**src/rtl/hazard_ctrl.sv**
```systemverilog
// Pipeline hazard unit: operand forwarding, load-use and memory-wait stalls,
// branch flushes, a data-memory timeout FSM and saturating stall/flush counters.
module hazard_ctrl #(
   parameter int TIMEOUT = 255
) (
   input  logic        clk,
   input  logic        rst,
   input  logic [4:0]  Rs1D,
   input  logic [4:0]  Rs2D,
   input  logic [4:0]  Rs1E,
   input  logic [4:0]  Rs2E,
   input  logic [4:0]  RdE,
   input  logic [4:0]  RdM,
   input  logic [4:0]  RdW,
   input  logic        RegWriteM,
   input  logic        RegWriteW,
   input  logic [1:0]  ResultSrcE,
   input  logic        PCSrcE,
   input  logic        dmem_req_M,
   input  logic        dmem_ready,
   input  logic        cnt_clr,
   output logic [1:0]  ForwardAE,
   output logic [1:0]  ForwardBE,
   output logic        StallF,
   output logic        StallD,
   output logic        StallE,
   output logic        StallM,
   output logic        FlushD,
   output logic        FlushE,
   output logic [15:0] stall_cnt,
   output logic [15:0] flush_cnt,
   output logic        err,
   output logic [1:0]  fsm_state,
   output logic [7:0]  wait_cnt
);

   typedef enum logic [1:0] {
      RUN   = 2'd0,
      WAIT  = 2'd1,
      ERROR = 2'd2
   } state_t;

   localparam logic [7:0] TIMEOUT_CNT = TIMEOUT[7:0];

   state_t     state;
   state_t     state_nxt;
   logic [7:0] wait_cnt_nxt;
   logic       err_nxt;
   logic       lw_stall;
   logic       mem_stall;
   logic       mem_busy;

   // Memory handshake: dmem_req_M is a request held in M; dmem_ready high in the
   // same cycle completes it. Request without ready means the whole pipe holds.
   assign mem_busy  = dmem_req_M & ~dmem_ready;
   assign mem_stall = mem_busy | (state == ERROR);
   assign lw_stall  = (ResultSrcE == 2'b01) & (RdE != 5'd0) &
                      ((RdE == Rs1D) | (RdE == Rs2D));

   assign fsm_state = state;

   always_comb begin
      ForwardAE = 2'b00;
      if (RegWriteM && (RdM != 5'd0) && (RdM == Rs1E))
         ForwardAE = 2'b10;
      else if (RegWriteW && (RdW != 5'd0) && (RdW == Rs1E))
         ForwardAE = 2'b01;
   end

   always_comb begin
      ForwardBE = 2'b00;
      if (RegWriteM && (RdM != 5'd0) && (RdM == Rs2E))
         ForwardBE = 2'b10;
      else if (RegWriteW && (RdW != 5'd0) && (RdW == Rs2E))
         ForwardBE = 2'b01;
   end

   // Priority: memory stall freezes everything, then branch flush, then load-use.
   always_comb begin
      StallF = 1'b0;
      StallD = 1'b0;
      StallE = 1'b0;
      StallM = 1'b0;
      FlushD = 1'b0;
      FlushE = 1'b0;
      if (mem_stall) begin
         StallF = 1'b1;
         StallD = 1'b1;
         StallE = 1'b1;
         StallM = 1'b1;
      end else if (PCSrcE) begin
         FlushD = 1'b1;
         FlushE = 1'b1;
      end else if (lw_stall) begin
         StallF = 1'b1;
         StallD = 1'b1;
         FlushE = 1'b1;
      end
   end

   always_comb begin
      state_nxt    = state;
      wait_cnt_nxt = wait_cnt;
      err_nxt      = err;
      case (state)
         RUN: begin
            if (mem_busy) begin
               state_nxt    = WAIT;
               wait_cnt_nxt = 8'd1;
            end
         end
         WAIT: begin
            if (dmem_ready) begin
               state_nxt    = RUN;
               wait_cnt_nxt = 8'd0;
            end else if (wait_cnt == TIMEOUT_CNT) begin
               state_nxt = ERROR;
               err_nxt   = 1'b1;
            end else begin
               wait_cnt_nxt = wait_cnt + 8'd1;
            end
         end
         ERROR: begin
            state_nxt = ERROR;
            err_nxt   = 1'b1;
         end
         default: begin
            state_nxt    = RUN;
            wait_cnt_nxt = 8'd0;
         end
      endcase
   end

   always_ff @(posedge clk or negedge rst) begin
      if (!rst) begin
         state    <= RUN;
         wait_cnt <= 8'd0;
         err      <= 1'b0;
      end else begin
         state    <= state_nxt;
         wait_cnt <= wait_cnt_nxt;
         err      <= err_nxt;
      end
   end

   // Clear wins over increment; both counters stick at all-ones.
   always_ff @(posedge clk or negedge rst) begin
      if (!rst) begin
         stall_cnt <= 16'd0;
         flush_cnt <= 16'd0;
      end else if (cnt_clr) begin
         stall_cnt <= 16'd0;
         flush_cnt <= 16'd0;
      end else begin
         if (StallF && (stall_cnt != 16'hFFFF))
            stall_cnt <= stall_cnt + 16'd1;
         if (FlushD && (flush_cnt != 16'hFFFF))
            flush_cnt <= flush_cnt + 16'd1;
      end
   end

endmodule

```
**config.mk**
```make
export PLATFORM = asap7
export DESIGN_NAME = hazard_ctrl
export DESIGN_NICKNAME = d
export VERILOG_FILES = /design/src/rtl/hazard_ctrl.sv
export SDC_FILE = /design/constraint.sdc
export NUM_CORES = 1
export LEC_CHECK = 0
export ABC_AREA = 1
export BUFFER_PORTS_ARGS = -buffer_cell BUFx2_ASAP7_75t_R
export CAP_MARGIN = 20
export CORE_MARGIN = 1
export CORE_UTILIZATION = 35
export CORNER = BC
export DETAILED_ROUTE_END_ITERATION = 8
export REMOVE_ABC_BUFFERS = 1
export SYNTH_ARGS = -nofsm -noshare
export SYNTH_HDL_FRONTEND = slang
export SYNTH_SLANG_ARGS = --single-unit
export TNS_END_PERCENT = 5
```
**constraint.sdc**
```tcl
# times in ps, capacitances in fF
create_clock -name clk -period 285 [get_ports clk]
set_input_delay 28.5 -clock clk [delete_from_list [all_inputs] [get_ports clk]]
set_output_delay 28.5 -clock clk [all_outputs]
set_load 2 [all_outputs]
```
**asap7_excerpts/config.mk**
```make
# From asap7/config.mk (excerpt)
# A value set with ?= is a default, which the design's own settings replace.
export DONT_USE_CELLS          = *x1p*_ASAP7* *xp*_ASAP7*
export DONT_USE_CELLS          += SDF* ICG*
export IO_PLACER_H             ?= M4
export IO_PLACER_V             ?= M5
export PLACE_DENSITY ?= 0.60
export MIN_ROUTING_LAYER       ?= M2
export MIN_CLK_ROUTING_LAYER   ?= M4
export MAX_ROUTING_LAYER       ?= M7
```
**asap7_excerpts/tech.lef**
```lef
# From asap7/lef/asap7_tech_1x_201209.lef (excerpt)
LAYER M2
  TYPE ROUTING ;
  DIRECTION HORIZONTAL ;
  WIDTH 0.018 ;
  PITCH 0.045 0.036 ;
END M2
LAYER M3
  TYPE ROUTING ;
  DIRECTION VERTICAL ;
  PITCH 0.036 ;
  WIDTH 0.018 ;
END M3
LAYER M4
  TYPE ROUTING ;
  DIRECTION HORIZONTAL ;
  PITCH 0.048 ;
  WIDTH 0.024 ;
END M4
LAYER M5
  TYPE ROUTING ;
  DIRECTION VERTICAL ;
  PITCH 0.048 ;
  WIDTH 0.024 ;
END M5
LAYER M6
  TYPE ROUTING ;
  DIRECTION HORIZONTAL ;
  PITCH 0.064 ;
  WIDTH 0.032 ;
END M6
LAYER M7
  TYPE ROUTING ;
  DIRECTION VERTICAL ;
  PITCH 0.064 ;
  WIDTH 0.032 ;
  TYPE ROUTING ;
  DIRECTION VERTICAL ;
END M7
# From asap7/lef/asap7sc7p5t_28_R_1x_220121a.lef (excerpt)
SITE asap7sc7p5t
  CLASS CORE ;
  SIZE 0.054 BY 0.270 ;
END asap7sc7p5t
```
**asap7_excerpts/setRC.tcl**
```tcl
# From asap7/setRC.tcl (excerpt)
# kohm/um and fF/um, for estimates until the routed wires are extracted.
set_layer_rc -layer M2 -resistance 4.62311E-02 -capacitance 1.84542E-01
set_layer_rc -layer M3 -resistance 3.63251E-02 -capacitance 1.53955E-01
set_layer_rc -layer M4 -resistance 2.03083E-02 -capacitance 1.89434E-01
set_layer_rc -layer M5 -resistance 1.93005E-02 -capacitance 1.71593E-01
set_layer_rc -layer M6 -resistance 1.18619E-02 -capacitance 1.76146E-01
set_layer_rc -layer M7 -resistance 1.25311E-02 -capacitance 1.47030E-01
set_wire_rc -signal -resistance 3.23151E-02 -capacitance 1.73323E-01
set_wire_rc -clock -resistance 5.13971E-02 -capacitance 1.44549E-01
```
**asap7_excerpts/cells.lib**
```liberty
/* Parts of the Liberty data used for synthesis and timing (excerpt, values as in the source).
   Cells: for some kinds of gate, the type with the most total area after synthesis of the first
   run. It also covers part of the worst setup path after synthesis of the first run. Delay tables
   are given for some arcs of that path, cut to the rows and columns near its slews and loads.
   Further tables are examples, with their first few index points only. All files have the units and
   conditions of the first. Other cells, attributes and tables are omitted. */
/* asap7/lib/NLDM/asap7sc7p5t_AO_RVT_FF_nldm_211120.lib.gz */
library (asap7sc7p5t_AO_RVT_FF_nldm_211120) {
  delay_model : table_lookup;
  capacitive_load_unit (1,ff);
  leakage_power_unit : "1pW";
  time_unit : "1ps";
  voltage_unit : "1V";
  nom_temperature : 0;
  nom_voltage : 0.77;
  operating_conditions (PVT_0P77V_0C) {
    process : 1;
    temperature : 0;
    voltage : 0.77;
  }
  lu_table_template (delay_template_7x7_x1) {
    variable_1 : input_net_transition;
    variable_2 : total_output_net_capacitance;
  }
  cell (AOI21x1_ASAP7_75t_R) {
    area : 0.11664;
    pin (Y) {
      direction : output;
      function : "(!A1 * !B) + (!A2 * !B)";
      timing () {
        related_pin : "A2";
        timing_sense : negative_unate;
        timing_type : combinational;
        cell_rise (delay_template_7x7_x1) {
          index_1 ("10, 20");
          index_2 ("2.88, 5.76, 11.52");
          values ( \
            "14.3608, 21.6687, 36.3202", \
            "16.7629, 24.143, 38.7732" \
          );
        }
      }
    }
    pin (A1) {
      direction : input;
      capacitance : 1.23979;
    }
    pin (A2) {
      direction : input;
      capacitance : 1.08977;
    }
    pin (B) {
      direction : input;
      capacitance : 1.24162;
    }
  }
}
/* asap7/lib/NLDM/asap7sc7p5t_INVBUF_RVT_FF_nldm_220122.lib.gz */
library (asap7sc7p5t_INVBUF_RVT_FF_nldm_211120) {
  lu_table_template (delay_template_7x7_x1) {
    variable_1 : input_net_transition;
    variable_2 : total_output_net_capacitance;
  }
  cell (BUFx6f_ASAP7_75t_R) {
    area : 0.1458;
    pin (Y) {
      direction : output;
      function : "A";
      timing () {
        related_pin : "A";
        timing_sense : positive_unate;
        timing_type : combinational;
        cell_fall (delay_template_7x7_x1) {
          index_1 ("10, 20, 40");
          index_2 ("11.52, 23.04");
          values ( \
            "17.745, 22.5971", \
            "20.795, 25.6444", \
            "25.426, 30.38" \
          );
        }
      }
    }
    pin (A) {
      direction : input;
      capacitance : 1.33316;
    }
  }
}
/* asap7/lib/NLDM/asap7sc7p5t_SIMPLE_RVT_FF_nldm_211120.lib.gz */
library (asap7sc7p5t_SIMPLE_RVT_FF_nldm_250407) {
  lu_table_template (delay_template_7x7) {
    variable_1 : input_net_transition;
    variable_2 : total_output_net_capacitance;
  }
  cell (NAND2x1_ASAP7_75t_R) {
    area : 0.08748;
    cell_leakage_power : 73.0228;
    leakage_power () {
      value : 73.0228;
    }
    pin (Y) {
      direction : output;
      function : "(!A) + (!B)";
    }
    pin (A) {
      direction : input;
      capacitance : 1.07898;
    }
    pin (B) {
      direction : input;
      capacitance : 1.08055;
    }
  }
  cell (NAND3x2_ASAP7_75t_R) {
    area : 0.2916;
    pin (Y) {
      direction : output;
      function : "(!A) + (!B) + (!C)";
      timing () {
        related_pin : "A";
        timing_sense : negative_unate;
        timing_type : combinational;
        cell_rise (delay_template_7x7) {
          index_1 ("10, 20, 40");
          index_2 ("1.44, 2.88");
          values ( \
            "8.98486, 11.1313", \
            "11.4915, 14.1875", \
            "15.1197, 18.5901" \
          );
        }
      }
    }
    pin (A) {
      direction : input;
      capacitance : 2.8911;
    }
    pin (B) {
      direction : input;
      capacitance : 2.82094;
    }
    pin (C) {
      direction : input;
      capacitance : 2.6173;
    }
  }
  cell (NOR2x2_ASAP7_75t_R) {
    area : 0.1458;
    pin (Y) {
      direction : output;
      function : "(!A * !B)";
      timing () {
        related_pin : "B";
        timing_sense : negative_unate;
        timing_type : combinational;
        cell_fall (delay_template_7x7) {
          index_1 ("20, 40, 80");
          index_2 ("1.44, 2.88, 5.76");
          values ( \
            "8.93499, 11.553, 15.7468", \
            "11.2469, 14.6501, 20.1329", \
            "14.3224, 18.793, 26.023" \
          );
        }
      }
    }
    pin (A) {
      direction : input;
      capacitance : 2.10831;
    }
    pin (B) {
      direction : input;
      capacitance : 2.22658;
    }
  }
  cell (XOR2x2_ASAP7_75t_R) {
    area : 0.16038;
    cell_leakage_power : 157.72;
    leakage_power () {
      value : 157.72;
    }
    pin (Y) {
      direction : output;
      function : "(A * !B) + (!A * B)";
    }
    pin (A) {
      direction : input;
      capacitance : 0.995826;
    }
    pin (B) {
      direction : input;
      capacitance : 1.08174;
    }
  }
}
/* asap7/lib/NLDM/asap7sc7p5t_SEQ_RVT_FF_nldm_220123.lib */
library (asap7sc7p5t_SEQ_RVT_FF_nldm_220123) {
  lu_table_template (delay_template_7x7) {
    variable_1 : input_net_transition;
    variable_2 : total_output_net_capacitance;
  }
  power_lut_template (passive_power_template_7x1) {
    variable_1 : input_transition_time;
  }
  cell (DFFASRHQNx1_ASAP7_75t_R) {
    area : 0.37908;
    leakage_power () {
      value : 190.671;
    }
    pin (QN) {
      direction : output;
      function : "IQN";
      timing () {
        related_pin : "CLK";
        timing_sense : non_unate;
        timing_type : rising_edge;
        cell_rise (delay_template_7x7) {
          index_1 ("5, 10");
          index_2 ("2.88, 5.76, 11.52");
          values ( \
            "46.3054, 55.9834, 72.4464", \
            "47.8334, 57.5094, 74.0094" \
          );
        }
      }
    }
    pin (CLK) {
      direction : input;
      capacitance : 0.503152;
      internal_power () {
        when : "(!D * !RESETN * !SETN * !QN)";
        rise_power (passive_power_template_7x1) {
          index_1 ("5, 10, 20");
          values ( \
            "0.3345, 0.32966, 0.324972" \
          );
        }
      }
    }
    pin (D) {
      direction : input;
      capacitance : 0.623429;
    }
    pin (RESETN) {
      direction : input;
      capacitance : 0.802909;
    }
    pin (SETN) {
      direction : input;
      capacitance : 1.16446;
    }
    ff (IQN,IQNN) {
      clear : "!SETN";
      clocked_on : "CLK";
      next_state : "!D";
      preset : "!RESETN";
    }
  }
}
```
==> Word-level counts from Yosys, hierarchy flattened <==
Cells that the tools add are included.
Widths: inputs -> output; s select.
{ "totals": {"ff_bits": 43, "inputBits": 45, "out_inout_bits": 53} }
{ "op_classes": {"n_addsub": 3, "n_eq_ne": 17, "mux": 27, "bitwise": 7, "n_reduce_logical": 18} }
{ "op_table": {"columns": ["cell", "count"], "rows": [
  ["$mux 16", 4],
  ["$add 16x1->16 const B", 2],
  ["$ne 16x16->1 const B", 2],
  ["$eq 5x5->1", 6],
  ["$mux 8", 3],
  ["$pmux 8 s3", 1],
  ["$reduce_bool 5->1", 3],
  ["$mux 1", 12],
  ["$mux 2", 5],
  ["$add 8x1->8 const B", 1],
  ["$eq 8x8->1 const B", 1],
  ["$logic_and 1x1->1", 8],
  ["$ne 2x2->1 const B", 3],
  ["$ne 3x3->1 const B", 2],
  ["$pmux 2 s3", 1],
  ["$reduce_and 3->1", 2],
  ["$reduce_bool 2->1", 3],
  ["$eq 2x1->1 const B", 2],
  ["$and 1x1->1", 3],
  ["$eq 2x2->1 const B", 1],
  ["$logic_not 2->1", 1],
  ["$not 1->1", 2],
  ["$or 1x1->1", 2],
  ["$pmux 1 s2", 1],
  ["$reduce_and 2->1", 1]
]} }

==> Longest topological paths before layout <==
Gate-level depths: netlist of the first run.
{ "logic_depth": {"ltp_word": 9, "ltp_mapped": 10, "depth_no_buf": 10} }

==> Least setup slack after synthesis of the first run <==
Ideal clock, no wire load.
{ "synth_path": {"path_kind": "register to register", "start": "register flush_cnt[0]", "end": "register flush_cnt[9]", "setup_ps": 15.3, "t_arrival_ps": 218.6, "setup_slack_ps": 51.1, "path_stages_with_launch": 10, "path_cell_list": "DFFASRHQNx1 NOR2x2 NAND2x2 NOR3x2 NAND3x2 NOR2x2 AOI21x1 NOR2x2 BUFx6f OAI21x1"} }
{ "synth_via": {"elab_chain_len": 3, "word_cells_on_any_way": 6, "cone_classes": "1 x add/sub; 1 x eq/ne; 2 x mux; 2 x reduce/logical"} }
{ "synth_lines": {"columns": ["element", "line", "text"], "rows": [
  ["start, declared", "31", "output logic [15:0] flush_cnt,"],
  ["start signal, assigned", "158", "flush_cnt <= flush_cnt + 16'd1;"],
  ["$add 16x1->16 or $ne 16x16->1 (tied branches)", "158, 157", null],
  ["$mux 16 or $logic_and 1x1->1 (tied branches)", "157", "if (FlushD && (flush_cnt != 16'hFFFF))"],
  ["$mux 16 or $reduce_bool 2->1 (tied branches)", null, null]
]} }
Parallel ways exist; a longest one is shown, timed or not. The select of a mux whose other input is x is not followed.
A chain may end at the register's enable or synchronous reset.

==> Worst setup path after layout of the first run <==
{ "layout_path": {"start": "register state[0] (netlist: fsm_state[0])", "end": "output port StallD"} }
{ "layout_via": {"elab_chain_len": 3} }
{ "layout_lines": {"columns": ["element", "line", "text"], "rows": [
  ["start, declared", "45", "state_t state;"],
  ["start signal, assigned", "140", "state <= state_nxt;"],
  ["$eq 2x2->1", "56", "assign mem_stall = mem_busy | (state == ERROR);"],
  ["$or 1x1->1", "56", null],
  ["$mux 1", "86", "if (mem_stall) begin"],
  ["end, declared", "25", "output logic StallD,"]
]} }
No other way between the ends.

==> Use of the excerpt's cells after synthesis of the first run <==
{ "synth_cells_by_type": {"columns": ["cell_type", "count", "area_um2"], "rows": [
  ["DFFASRHQNx1", 43, 16.300],
  ["XOR2x2", 41, 6.576],
  ["NAND2x1", 47, 4.112],
  ["AOI21x1", 21, 2.449],
  ["NOR2x2", 5, 0.729],
  ["NAND3x2", 2, 0.583],
  ["BUFx6f", 1, 0.146],
  ["types not in the excerpt (23)", 225, 21.739],
  ["total", 385, 52.634]
]} }

==> Slew, load and delay along the worst setup path after synthesis of the first run <==
Ideal clock, no wire load.
{ "synth_path_start": {"path_kind": "register to register", "launch_clk_at_ps": 0.0} }
{ "synth_arcs": {"columns": ["cell_type", "pins", "edges", "input_transition_ps", "fanout", "output_load_fF", "arc_delay_ps"], "rows": [
  ["DFFASRHQNx1", "CLK->QN", "rise->rise", 0.0, 3, 3.80, 47.9],
  ["NOR2x2", "A->Y", "rise->fall", 32.7, 3, 3.64, 16.6],
  ["NAND2x2", "A->Y", "fall->rise", 18.9, 5, 6.18, 18.9],
  ["NOR3x2", "A->Y", "rise->fall", 25.3, 3, 4.97, 16.9],
  ["NAND3x2", "A->Y", "fall->rise", 23.3, 2, 2.84, 14.8],
  ["NOR2x2", "B->Y", "rise->fall", 22.2, 3, 2.28, 10.8],
  ["AOI21x1", "A2->Y", "fall->rise", 11.8, 8, 11.13, 35.8],
  ["NOR2x2", "B->Y", "rise->fall", 68.5, 3, 3.73, 19.6],
  ["BUFx6f", "A->Y", "fall->fall", 23.6, 10, 21.22, 25.7],
  ["OAI21x1", "A1->Y", "fall->rise", 21.8, 1, 0.62, 11.6]
]} }
{ "synth_capture": {"t_arrival_ps": 218.6, "t_required_ps": 269.7, "setup_slack_ps": 51.1} }

==> results.sh, run 1 <==
export IMPL_floorplan_die_area_um2=203
export IMPL_p_int_w=0.000280
export IMPL_cts_made_buffers=5
export IMPL_clock_tree_from_tritoncts="built"
export IMPL_wl_m2_um=418
export IMPL_htree_levels=2
export IMPL_maxCapViolCount=0
export IMPL_finalInstanceArea_um2=64.8
export IMPL_synthDistinctLibCells=30
export IMPL_synth_area_per_cell_um2=0.137
export IMPL_rsz_0062_raised_after_global_routing="no"
export IMPL_cp_required_ps=257
export IMPL_synth_top_cell_area_share_pct=31.0
export IMPL_ys_top_cells_by_area="DFFASRHQNx1_ASAP7_75t_R 31%, XOR2x2_ASAP7_75t_R 12%, NAND2x1_ASAP7_75t_R 7.8%"
export IMPL_start_kind="flop"
export IMPL_clock_fmax_mhz=3920
export IMPL_synthesis_yosys_warnings=1
export IMPL_die_w_um=14.3
export IMPL_switching_power_w=0.000202
export IMPL_post_dp_cell_area_um2=63.9
export IMPL_detail_route_wirelength_um=1060
export IMPL_layout_worst_path_cycle_share_pct=89.5
export IMPL_portBuffers=97
export IMPL_wire_per_inst_um=1.71
export IMPL_finalHoldViolCount=0
export IMPL_ant_nets=0
export IMPL_area_of_the_mapped_netlist_um2=52.6
export IMPL_timing_critical_path_arrival_ps=227
export IMPL_power_combinational_fraction_pct=36.7
export IMPL_max_vdd_ir_drop_mv=2.35
export IMPL_status="complete, no violations"
export IMPL_grt_pass1_wl_um=1750
export IMPL_num_rows=45
export IMPL_critical_path_max_stage_delay_ps=51
export IMPL_min_delay_path_class="in2reg"
export IMPL_detail_route_vias_per_cell=6.04
export IMPL_synthToLayoutAreaGrowth_pct=23.0
export IMPL_critPathMostFrequentCell="NOR2x1_ASAP7_75t_R"
export IMPL_num_io_pins=98
export IMPL_post_route_cells_drive_above_1_share_pct=39.7
export IMPL_setup_worst_path_class="reg2out"
export IMPL_period_needed_ps=255
export IMPL_seq_area_frac_synth_pct=31.0
export IMPL_critPathTopFamily="buffers and inverters"
export IMPL_path_max_fanout=11
export IMPL_slew_headroom_pct=52.5
export IMPL_nNetsFinal=573
export IMPL_post_dp_hpwl_um=840
export IMPL_global_route_overflow_total=0
export IMPL_clk_transition_reported_paths_ps=22
export IMPL_numClockSinks=43
export IMPL_ys_ff_latch=43
export IMPL_die_y_um=14.3
export IMPL_syn_inst=385
export IMPL_number_of_global_route_vias_before_repair=3812
export IMPL_leakagePower_nw=35.6
export IMPL_drtIter0Drc=41
export IMPL_critical_path_endpoint_type="output pin"
export IMPL_totalPowerFinal_w=0.000482
export IMPL_power_density_mw_per_mm2=7440
export IMPL_power_switching_share_pct=41.8
export IMPL_vias=3737
export IMPL_final_setup_viol_count=0
export IMPL_gp_routability_congestion=0.564
export IMPL_floorplan_initialDensity_pct=35.5
export IMPL_pin_count_of_the_biggest_net_entering_global_routing=44
export IMPL_design_core_area_um2=148
export IMPL_post_route_drc_violation_count=0
export IMPL_worst_slew_pin_slew_ps=152
export IMPL_clockPowerShare_pct=29.5
export IMPL_antenna_diode_count=0
export IMPL_power_frac_seq_pct=33.8
export IMPL_final_setup_skew_ps=2.93
export IMPL_cts_repair_resized=0
export IMPL_cts_max_path_buffers=2
export IMPL_dr_wl_m3_um=502
export IMPL_largest_area_contributor_in_the_synthesized_netlist="DFFASRHQNx1_ASAP7_75t_R"
export IMPL_worstSkewPairLatency_ps=45
export IMPL_m4WireLength_um=71
export IMPL_timing_max_transition_violations_final=0
export IMPL_critical_path_cell_chain="INVx2, NOR2x1, NOR2x1, AND2x4, AOI21x1, BUFx3, BUFx2"
export IMPL_tns_ps=0
export IMPL_cts_root_buffer="BUFx4_ASAP7_75t_R"
export IMPL_cpMaxStageDelayCell="DFFASRHQNx1_ASAP7_75t_R"
export IMPL_first_pass_iters=3
export IMPL_critPathBufInv=3
export IMPL_globalRouteTotalUtil_pct=6.50
[repair_timing]
item | CTS | global route
setup buffers | 0 | 0
hold buffers | 1 | 0
hold endpoints to repair | 2 | 0
[path summary, 6_finish.rpt]
check,from,slack [ps],end,cells past startpoint
setup / recovery,fsm_state[0]$_DFFE_PN0P_,30,StallD,7
max in group asynchronous,rst,244,stall_cnt[3]$_DFFE_PN0P_,1
hold reg to reg,err$_DFFE_PN0P_,38,err$_DFFE_PN0P_,1
min in group asynchronous,rst,11,flush_cnt[7]$_DFFE_PN0P_,1
hold / removal,dmem_ready,3,wait_cnt[2]$_DFFE_PN0P_,3
setup reg to reg,flush_cnt[0]$_DFFE_PN0P_,41,flush_cnt[3]$_DFFE_PN0P_,10
[synthesized netlist by cell type (all sizes together)]
library cell and number:
NAND2 61, INV 57, DFFASRHQN 43, NOR2 41
XOR2 41, OAI21 34, AOI21 21, NAND3 15
AO21 13, BUF 10, XNOR2 9, AND2 8
OA21 7, AND3 6, OR5 5, NOR3 4
OR4 4, OR2 2, AND4 1, AO22 1
AOI22 1, TIEHI 1
[flip-flops by register name (all words and copies together), names as in the netlist]
name,count
flush_cnt,16
stall_cnt,16
wait_cnt,8
fsm_state,2
err,1
[power by group through the flow]
stage	Combinational, W	Sequential (W)	Clock (W)
final	0.000177	0.000163	0.000142
after global routing	0.000186	0.000164	0.000152
after CTS	0.000178	0.000163	0.000146
after detailed placement	0.000178	0.000168	0
after global placement	0.000177	0.000167	0
after floorplan	0.000125	0.000166	0
[layout make-up]
cell class | instances | area [um2]
fill | 770 | 83.5
multi-input combinational | 274 | 32.8
sequential | 43 | 16.3
timing repair buffer | 104 | 7.67
inverter | 57 | 2.64
tap | 90 | 2.62
tie | 43 | 1.88
clock buffer | 5 | 0.510
clock inverter | 3 | 0.292
[logic make-up (layout without fill, tap and decap cells)]
| group | count (synthesis) | count (layout) | share of synthesized area [%] |
|---|---|---|---|
| other cells | 1 | 43 | 0.0831 |
| simple gates | 147 | 147 | 30.9 |
| compound gates | 77 | 77 | 16.2 |
| xor+xnor | 50 | 50 | 15.2 |
| flops | 43 | 43 | 31.0 |
| buf+inv | 67 | 169 | 6.54 |
[per-stage QoR]
step / utilization (%) / hold slack, ps / cells / setup WS (ps)
global placement: 43.1 / 37.7 / 610 / 48.1
floorplan: - / 11.6 / 417 / 12.5
detailed placement: 43.1 / 37.6 / 610 / 44.1
CTS: 43.7 / 1.52 / 619 / 28.3
finish: 43.7 / 2.79 / 619 / 29.8
global route: 43.7 / 1.49 / 619 / 17.9
[routing by layer]
metal / part of all wire (%) / GRT usage, %
M2: 40 / 14.2
M6: 0 / 0
M3: 47 / 12.6
M5: 6.2 / 2.79
M4: 6.7 / 2.16
M7: 0 / 0
[worst register-to-register path, stage delays in order, from the launching register on]
cell and delay, ps:
DFFASRHQNx1_ASAP7_75t_R 54, NOR2x2_ASAP7_75t_R 18, NAND2x2_ASAP7_75t_R 21, NOR3x2_ASAP7_75t_R 19, NAND3x2_ASAP7_75t_R 16, NOR2x2_ASAP7_75t_R 12
AOI21x1_ASAP7_75t_R 16, NOR2x2_ASAP7_75t_R 32, INVx2_ASAP7_75t_R 27, NAND2x1_ASAP7_75t_R 11, NAND2x1_ASAP7_75t_R 9
[layout by cell type, fill, tap and decap left out, drive strengths merged, types with 8 or more instances in the layout]
| cell type | count |
|---|---|
| AND2 | 8 |
| AO21 | 13 |
| AOI21 | 21 |
| BUF | 109 |
| DFFASRHQN | 43 |
| INV | 60 |
| NAND2 | 61 |
| NAND3 | 15 |
| NOR2 | 41 |
| OAI21 | 34 |
| TIEHI | 43 |
| XNOR2 | 9 |
| XOR2 | 41 |
(Power assumes the default switching activity.)
==> run 2, diff against run 1 <==
clock period = 260 ps   (was 285 ps; I/O delays follow)
==> run 2 against run 1 <==
Net effect:
- core utilization up 0.24 points
- design area rose by 0.54%
- clock skew grew 0.15 ps
- register-to-register slack got worse by 16 ps
- clock-buffer cell count increased by 1
- critical path type unchanged
- critical path depth down 1
- sequential power up 9.8%
- global-route usage fell by 0.069 points
- total power is 8.0% higher
- sequential share of layout area fell by 0.14 points
==> results.sh, run 2 (same netlist as run 1, synthesis figures left out) <==
export IMPL_status="complete, no violations"
export IMPL_period_needed_ps=243
export IMPL_number_of_global_route_vias_before_repair=3757
export IMPL_rr_worst_depth=8
export IMPL_rsz_0062_raised_after_global_routing="no"
export IMPL_finalHoldViolCount=0
export IMPL_layout_worst_path_cycle_share_pct=93.4
export IMPL_switching_power_w=0.000211
export IMPL_antenna_diode_count=0
export IMPL_critPathTopFamily="simple AND/OR/NAND/NOR gates"
export IMPL_numClockSinks=43
export IMPL_wire_per_inst_um=1.67
export IMPL_num_io_pins=98
export IMPL_power_density_mw_per_mm2=7990
export IMPL_p_int_w=0.000310
export IMPL_ant_nets=0
export IMPL_max_vdd_ir_drop_mv=2.24
export IMPL_detail_route_vias_per_cell=5.88
export IMPL_drtIter0Drc=22
export IMPL_detail_route_wirelength_um=1040
export IMPL_global_route_overflow_total=0
export IMPL_cpMaxStageDelayCell="DFFASRHQNx1_ASAP7_75t_R"
export IMPL_maxCapViolCount=0
export IMPL_cp_required_ps=234
export IMPL_dr_wl_m3_um=492
export IMPL_portBuffers=97
export IMPL_power_switching_share_pct=40.5
export IMPL_die_y_um=14.3
export IMPL_globalRouteTotalUtil_pct=6.44
export IMPL_place_detailed_instances=613
export IMPL_num_rows=45
export IMPL_power_combinational_fraction_pct=37.8
export IMPL_final_cells=624
export IMPL_clk_transition_reported_paths_ps=20
export IMPL_critPathMostFrequentCell="NOR2x1_ASAP7_75t_R"
export IMPL_critical_path_endpoint_type="output pin"
export IMPL_clock_fmax_mhz=4120
export IMPL_post_route_drc_violation_count=0
export IMPL_gp_routability_congestion=0.539
export IMPL_floorplan_die_area_um2=203
export IMPL_start_kind="flop"
export IMPL_cp_depth=6
export IMPL_post_route_cells_drive_above_1_share_pct=40.3
export IMPL_critical_path_cell_chain="NOR2x1, NOR2x1, AND2x4, AOI21x1, BUFx3, BUFx2"
export IMPL_critPathBufInv=2
export IMPL_min_delay_path_class="in2reg"
export IMPL_post_dp_hpwl_um=852
export IMPL_wl_m2_um=415
export IMPL_cts_max_path_buffers=2
export IMPL_final_setup_skew_ps=3.08
export IMPL_largest_regs="flush_cnt: 16 flops, stall_cnt: 16 flops, wait_cnt: 8 flops"
export IMPL_power_frac_seq_pct=34.3
export IMPL_first_pass_iters=2
export IMPL_die_w_um=14.3
export IMPL_clock_tree_from_tritoncts="built"
export IMPL_timing_critical_path_arrival_ps=217
export IMPL_nNetsFinal=578
export IMPL_dr_max_layer_used="M5"
export IMPL_path_max_fanout=6
export IMPL_cts_root_buffer="BUFx4_ASAP7_75t_R"
export IMPL_final_common_cell="BUFx2_ASAP7_75t_R"
export IMPL_grt_pass1_wl_um=1730
export IMPL_worstSkewPairLatency_ps=45
export IMPL_synthToLayoutAreaGrowth_pct=23.7
export IMPL_tns_ps=0
export IMPL_totalPowerFinal_w=0.000521
export IMPL_design_core_area_um2=148
export IMPL_timing_max_transition_violations_final=0
export IMPL_min_path_cells=3
export IMPL_floorplan_initialDensity_pct=35.5
export IMPL_vias=3672
export IMPL_htree_levels=2
export IMPL_worst_slew_pin_slew_ps=146
export IMPL_leakagePower_nw=35.8
export IMPL_cts_made_buffers=5
export IMPL_clockPowerShare_pct=27.9
export IMPL_critical_path_max_stage_delay_ps=55
export IMPL_cts_repair_resized=0
export IMPL_setup_worst_path_class="reg2out"
export IMPL_pin_count_of_the_biggest_net_entering_global_routing=44
export IMPL_layout_cells_most_common_list="100 x BUFx2_ASAP7_75t_R, 50 x INVx1_ASAP7_75t_R, 47 x NAND2x1_ASAP7_75t_R, 43 x DFFASRHQNx1_ASAP7_75t_R, 43 x TIEHIx1_ASAP7_75t_R"
export IMPL_final_setup_viol_count=0
export IMPL_m4WireLength_um=73
export IMPL_slew_headroom_pct=54.3
run 2: area by class of cell:
type | count | area (um2)
clock inverter | 2 | 0.146
sequential | 43 | 16.3
timing repair buffer | 109 | 8.09
tie | 43 | 1.88
clock buffer | 6 | 0.583
inverter | 57 | 2.64
tap | 90 | 2.62
fill | 796 | 83.2
multi-input combinational | 274 | 32.8
run 2: layer usage:
| layer | global-route usage, % | up-vias |
|---|---|---|
| M1 | - | 1463 |
| M7 | 0 | - |
| M6 | 0 | 0 |
| M3 | 12.3 | 164 |
| M4 | 2.52 | 69 |
| M2 | 14.0 | 1976 |
| M5 | 2.67 | 0 |
run 2: what timing repair did:
item,CTS,global route
endpoints found under the hold margin,6,0
setup buffers,0,1
hold buffers,2,0
setup endpoints to repair,0,2
run 2: path summary, 6_finish.rpt:
path,start,endpoint,slack [ps]
setup / recovery,fsm_state[1]$_DFFE_PN0P_,StallF,17
hold / removal,cnt_clr,stall_cnt[4]$_DFFE_PN0P_,5
setup reg to reg,stall_cnt[0]$_DFFE_PN0P_,stall_cnt[1]$_DFFE_PN0P_,25
hold reg to reg,err$_DFFE_PN0P_,err$_DFFE_PN0P_,38
max in group asynchronous,rst,stall_cnt[12]$_DFFE_PN0P_,225
min in group asynchronous,rst,flush_cnt[6]$_DFFE_PN0P_,6
run 2: through the flow:
stage	util, %	worst slack, ps	hold slack (ps)	instance area (um2)
after CTS	43.9	10.8	4.26	65.0
after global placement	43.3	31.7	37.9	64.2
after global routing	43.9	2.30	4.37	65.1
after floorplan	-	-12.5	9.10	53.7
final	43.9	17.1	4.61	65.1
after detailed placement	43.3	29.1	38.2	64.2
run 2: power by group through the flow:
stage,Clock (W),Sequential [W],Combinational (W)
after floorplan,0,0.000183,0.000137
after global placement,0,0.000183,0.000196
after detailed placement,0,0.000184,0.000197
after CTS,0.000151,0.000179,0.000198
after global routing,0.000157,0.000179,0.000206
final,0.000145,0.000179,0.000197
run 2: worst register-to-register path, stage by stage (launching register included):
cell	delay [ps]
DFFASRHQNx1_ASAP7_75t_R	54
NOR2x2_ASAP7_75t_R	19
NAND2x2_ASAP7_75t_R	23
NOR3x2_ASAP7_75t_R	21
NAND3x2_ASAP7_75t_R	25
NOR3x2_ASAP7_75t_R	15
OAI21x1_ASAP7_75t_R	38
NAND2x1_ASAP7_75t_R	15
NAND2x1_ASAP7_75t_R	12
==> run 3, diff against run 2 <==
CORE_ASPECT_RATIO = 1.4   (was not set)
==> run 3 against run 2 <==
Net effect:
- register-to-register slack barely moved
- core utilization rose by 0.32 points
- fmax fell by 0.34%
- wire length rose by 2.9%
- clock skew rose by 0.45 ps
- cell count rose by 1.9%
- total power fell by 1.8%
- worst hold slack got worse by 1.7 ps
- sequential share of layout area fell by 0.067 points
==> results.sh, run 3 (same netlist as run 1, synthesis figures left out) <==
export IMPL_leakagePower_nw=35.6
export IMPL_detail_route_wirelength_um=1070
export IMPL_largest_regs="flush_cnt: 16 flops, stall_cnt: 16 flops, wait_cnt: 8 flops"
export IMPL_max_vdd_ir_drop_mv=2.45
export IMPL_drtIter0Drc=47
export IMPL_rsz_0062_raised_after_global_routing="no"
export IMPL_ant_nets=0
export IMPL_critical_path_cell_chain="INVx2, NOR2x1, NOR2x1, AND2x4, AOI21x1, BUFx4f, BUFx2"
export IMPL_floorplan_die_area_um2=204
export IMPL_post_route_cells_drive_above_1_share_pct=39.8
export IMPL_layout_cells_most_common_list="99 x BUFx2_ASAP7_75t_R, 50 x INVx1_ASAP7_75t_R, 47 x NAND2x1_ASAP7_75t_R, 43 x DFFASRHQNx1_ASAP7_75t_R, 43 x TIEHIx1_ASAP7_75t_R"
export IMPL_cts_root_buffer="BUFx4_ASAP7_75t_R"
export IMPL_power_density_mw_per_mm2=7830
export IMPL_number_of_global_route_vias_before_repair=3793
export IMPL_global_route_overflow_total=0
export IMPL_floorplan_initialDensity_pct=35.7
export IMPL_design_core_area_um2=148
export IMPL_post_dp_hpwl_um=887
export IMPL_rr_worst_depth=9
export IMPL_worstSetupStartpoint="fsm_state[0]$_DFFE_PN0P_"
export IMPL_min_delay_path_class="in2reg"
export IMPL_htree_levels=2
export IMPL_post_dp_cell_area_um2=64.4
export IMPL_critical_path_max_stage_delay_ps=50
export IMPL_clock_fmax_mhz=4100
export IMPL_critical_path_reg2reg_endpoint="stall_cnt[6]$_DFFE_PN0P_"
export IMPL_final_setup_skew_ps=3.53
export IMPL_totalPowerFinal_w=0.000511
export IMPL_hold_slack_ps=2.95
export IMPL_setup_worst_path_class="reg2out"
export IMPL_finalInstanceArea_um2=65.3
export IMPL_timing_critical_path_arrival_ps=218
export IMPL_critical_path_endpoint_type="output pin"
export IMPL_portBuffers=97
export IMPL_status="complete, no violations"
export IMPL_pin_count_of_the_biggest_net_entering_global_routing=44
export IMPL_cts_max_path_buffers=2
export IMPL_synthToLayoutAreaGrowth_pct=24.0
export IMPL_wire_per_inst_um=1.69
export IMPL_finalHoldViolCount=0
export IMPL_numClockSinks=43
export IMPL_timing_max_transition_violations_final=0
export IMPL_place_detailed_instances=627
export IMPL_slew_headroom_pct=53.0
export IMPL_grt_pass1_wl_um=1770
export IMPL_final_setup_viol_count=0
export IMPL_detail_route_vias_per_cell=5.78
export IMPL_cts_made_buffers=5
export IMPL_maxCapViolCount=0
export IMPL_clk_transition_reported_paths_ps=18
export IMPL_crit_reg2reg_launch="stall_cnt[0]$_DFFE_PN0P_"
export IMPL_worst_slew_pin_slew_ps=151
export IMPL_final_cells=636
export IMPL_final_common_cell="BUFx2_ASAP7_75t_R"
export IMPL_setup_worst_path_end="StallF"
export IMPL_nNetsFinal=575
export IMPL_critPathMostFrequentCell="NOR2x1_ASAP7_75t_R"
export IMPL_clock_tree_from_tritoncts="built"
export IMPL_period_needed_ps=244
export IMPL_antenna_diode_count=0
export IMPL_layout_worst_path_cycle_share_pct=93.7
export IMPL_die_y_um=16.5
export IMPL_num_io_pins=98
export IMPL_vias=3677
export IMPL_gp_routability_congestion=0.531
export IMPL_num_rows=53
export IMPL_globalRouteTotalUtil_pct=6.71
export IMPL_worstSkewPairLatency_ps=44
export IMPL_path_max_fanout=8
export IMPL_reg2reg_slack_ps=25
export IMPL_die_w_um=12.4
export IMPL_cp_required_ps=234
export IMPL_post_route_drc_violation_count=0
export IMPL_cpMaxStageDelayCell="DFFASRHQNx1_ASAP7_75t_R"
export IMPL_first_pass_iters=2
export IMPL_start_kind="flop"
## run 3: worst max-delay path, delay by kind of cell, from the launching register on
kind                   cells  cell delay, ps
and+or+nand+nor            3              53
buffers and inverters      3              53
DFF                        1              50
AOI/OAI and AO/OA          1              14
## run 3: power breakdown
part | total (W) | internal [W] | switching (W)
clock | 0.000138 | 0.0000534 | 0.0000843
combinational | 0.000195 | 0.0000901 | 0.000104
sequential | 0.000179 | 0.000163 | 0.0000162
total | 0.000511 | 0.000306 | 0.000205
## run 3: repair_timing
| item | CTS | global route |
|---|---|---|
| setup endpoints to repair | 2 | 0 |
| endpoints found under the hold margin | 2 | 0 |
| hold buffers | 1 | 0 |
| gates resized for setup | 1 | 0 |
| setup buffers | 1 | 0 |
## run 3: how the worst min path moves through the flow
stage | from | to | slack (ps) | depth (start not counted)
6_report | dmem_ready | wait_cnt[2]$_DFFE_PN0P_ | 3 | 3
5_1_grt | dmem_ready | wait_cnt[2]$_DFFE_PN0P_ | 2 | 3
4_1_cts | dmem_ready | wait_cnt[2]$_DFFE_PN0P_ | 1 | 3
3_5_place_dp | err$_DFFE_PN0P_ | err$_DFFE_PN0P_ | 37 | 1
3_3_place_gp | err$_DFFE_PN0P_ | err$_DFFE_PN0P_ | 37 | 1
2_1_floorplan | rst | err$_DFFE_PN0P_ | 9 | 0
## run 3: through the flow
stage / util, % / worst slack [ps] / TNS, ps
after CTS: 44.2 / 14.1 / 0
after global routing: 44.2 / 6.37 / 0
after floorplan: - / -12.5 / -12.5
final: 44.2 / 16.3 / 0
after global placement: 43.7 / 28.4 / 0
after detailed placement: 43.7 / 28.4 / 0
## run 3: metal layers
layer / global-route usage (%) / share of wire (%) / routed length, um
M6: 0 / 0 / 0
M3: 14.7 / 52 / 561
M4: 2.29 / 8.3 / 89
M2: 13.0 / 34 / 362
M7: 0 / 0 / 0
M5: 2.62 / 5.6 / 60
## run 3: layout make-up
class | count | area (um2)
Clock buffer | 6 | 0.583
Clock inverter | 1 | 0.0729
Fill cell | 804 | 82.3
Inverter | 57 | 2.64
Multi-Input combinational cell | 274 | 32.8
Sequential cell | 43 | 16.3
Tap cell | 106 | 3.09
Tie cell | 43 | 1.88
Timing Repair Buffer | 106 | 7.87
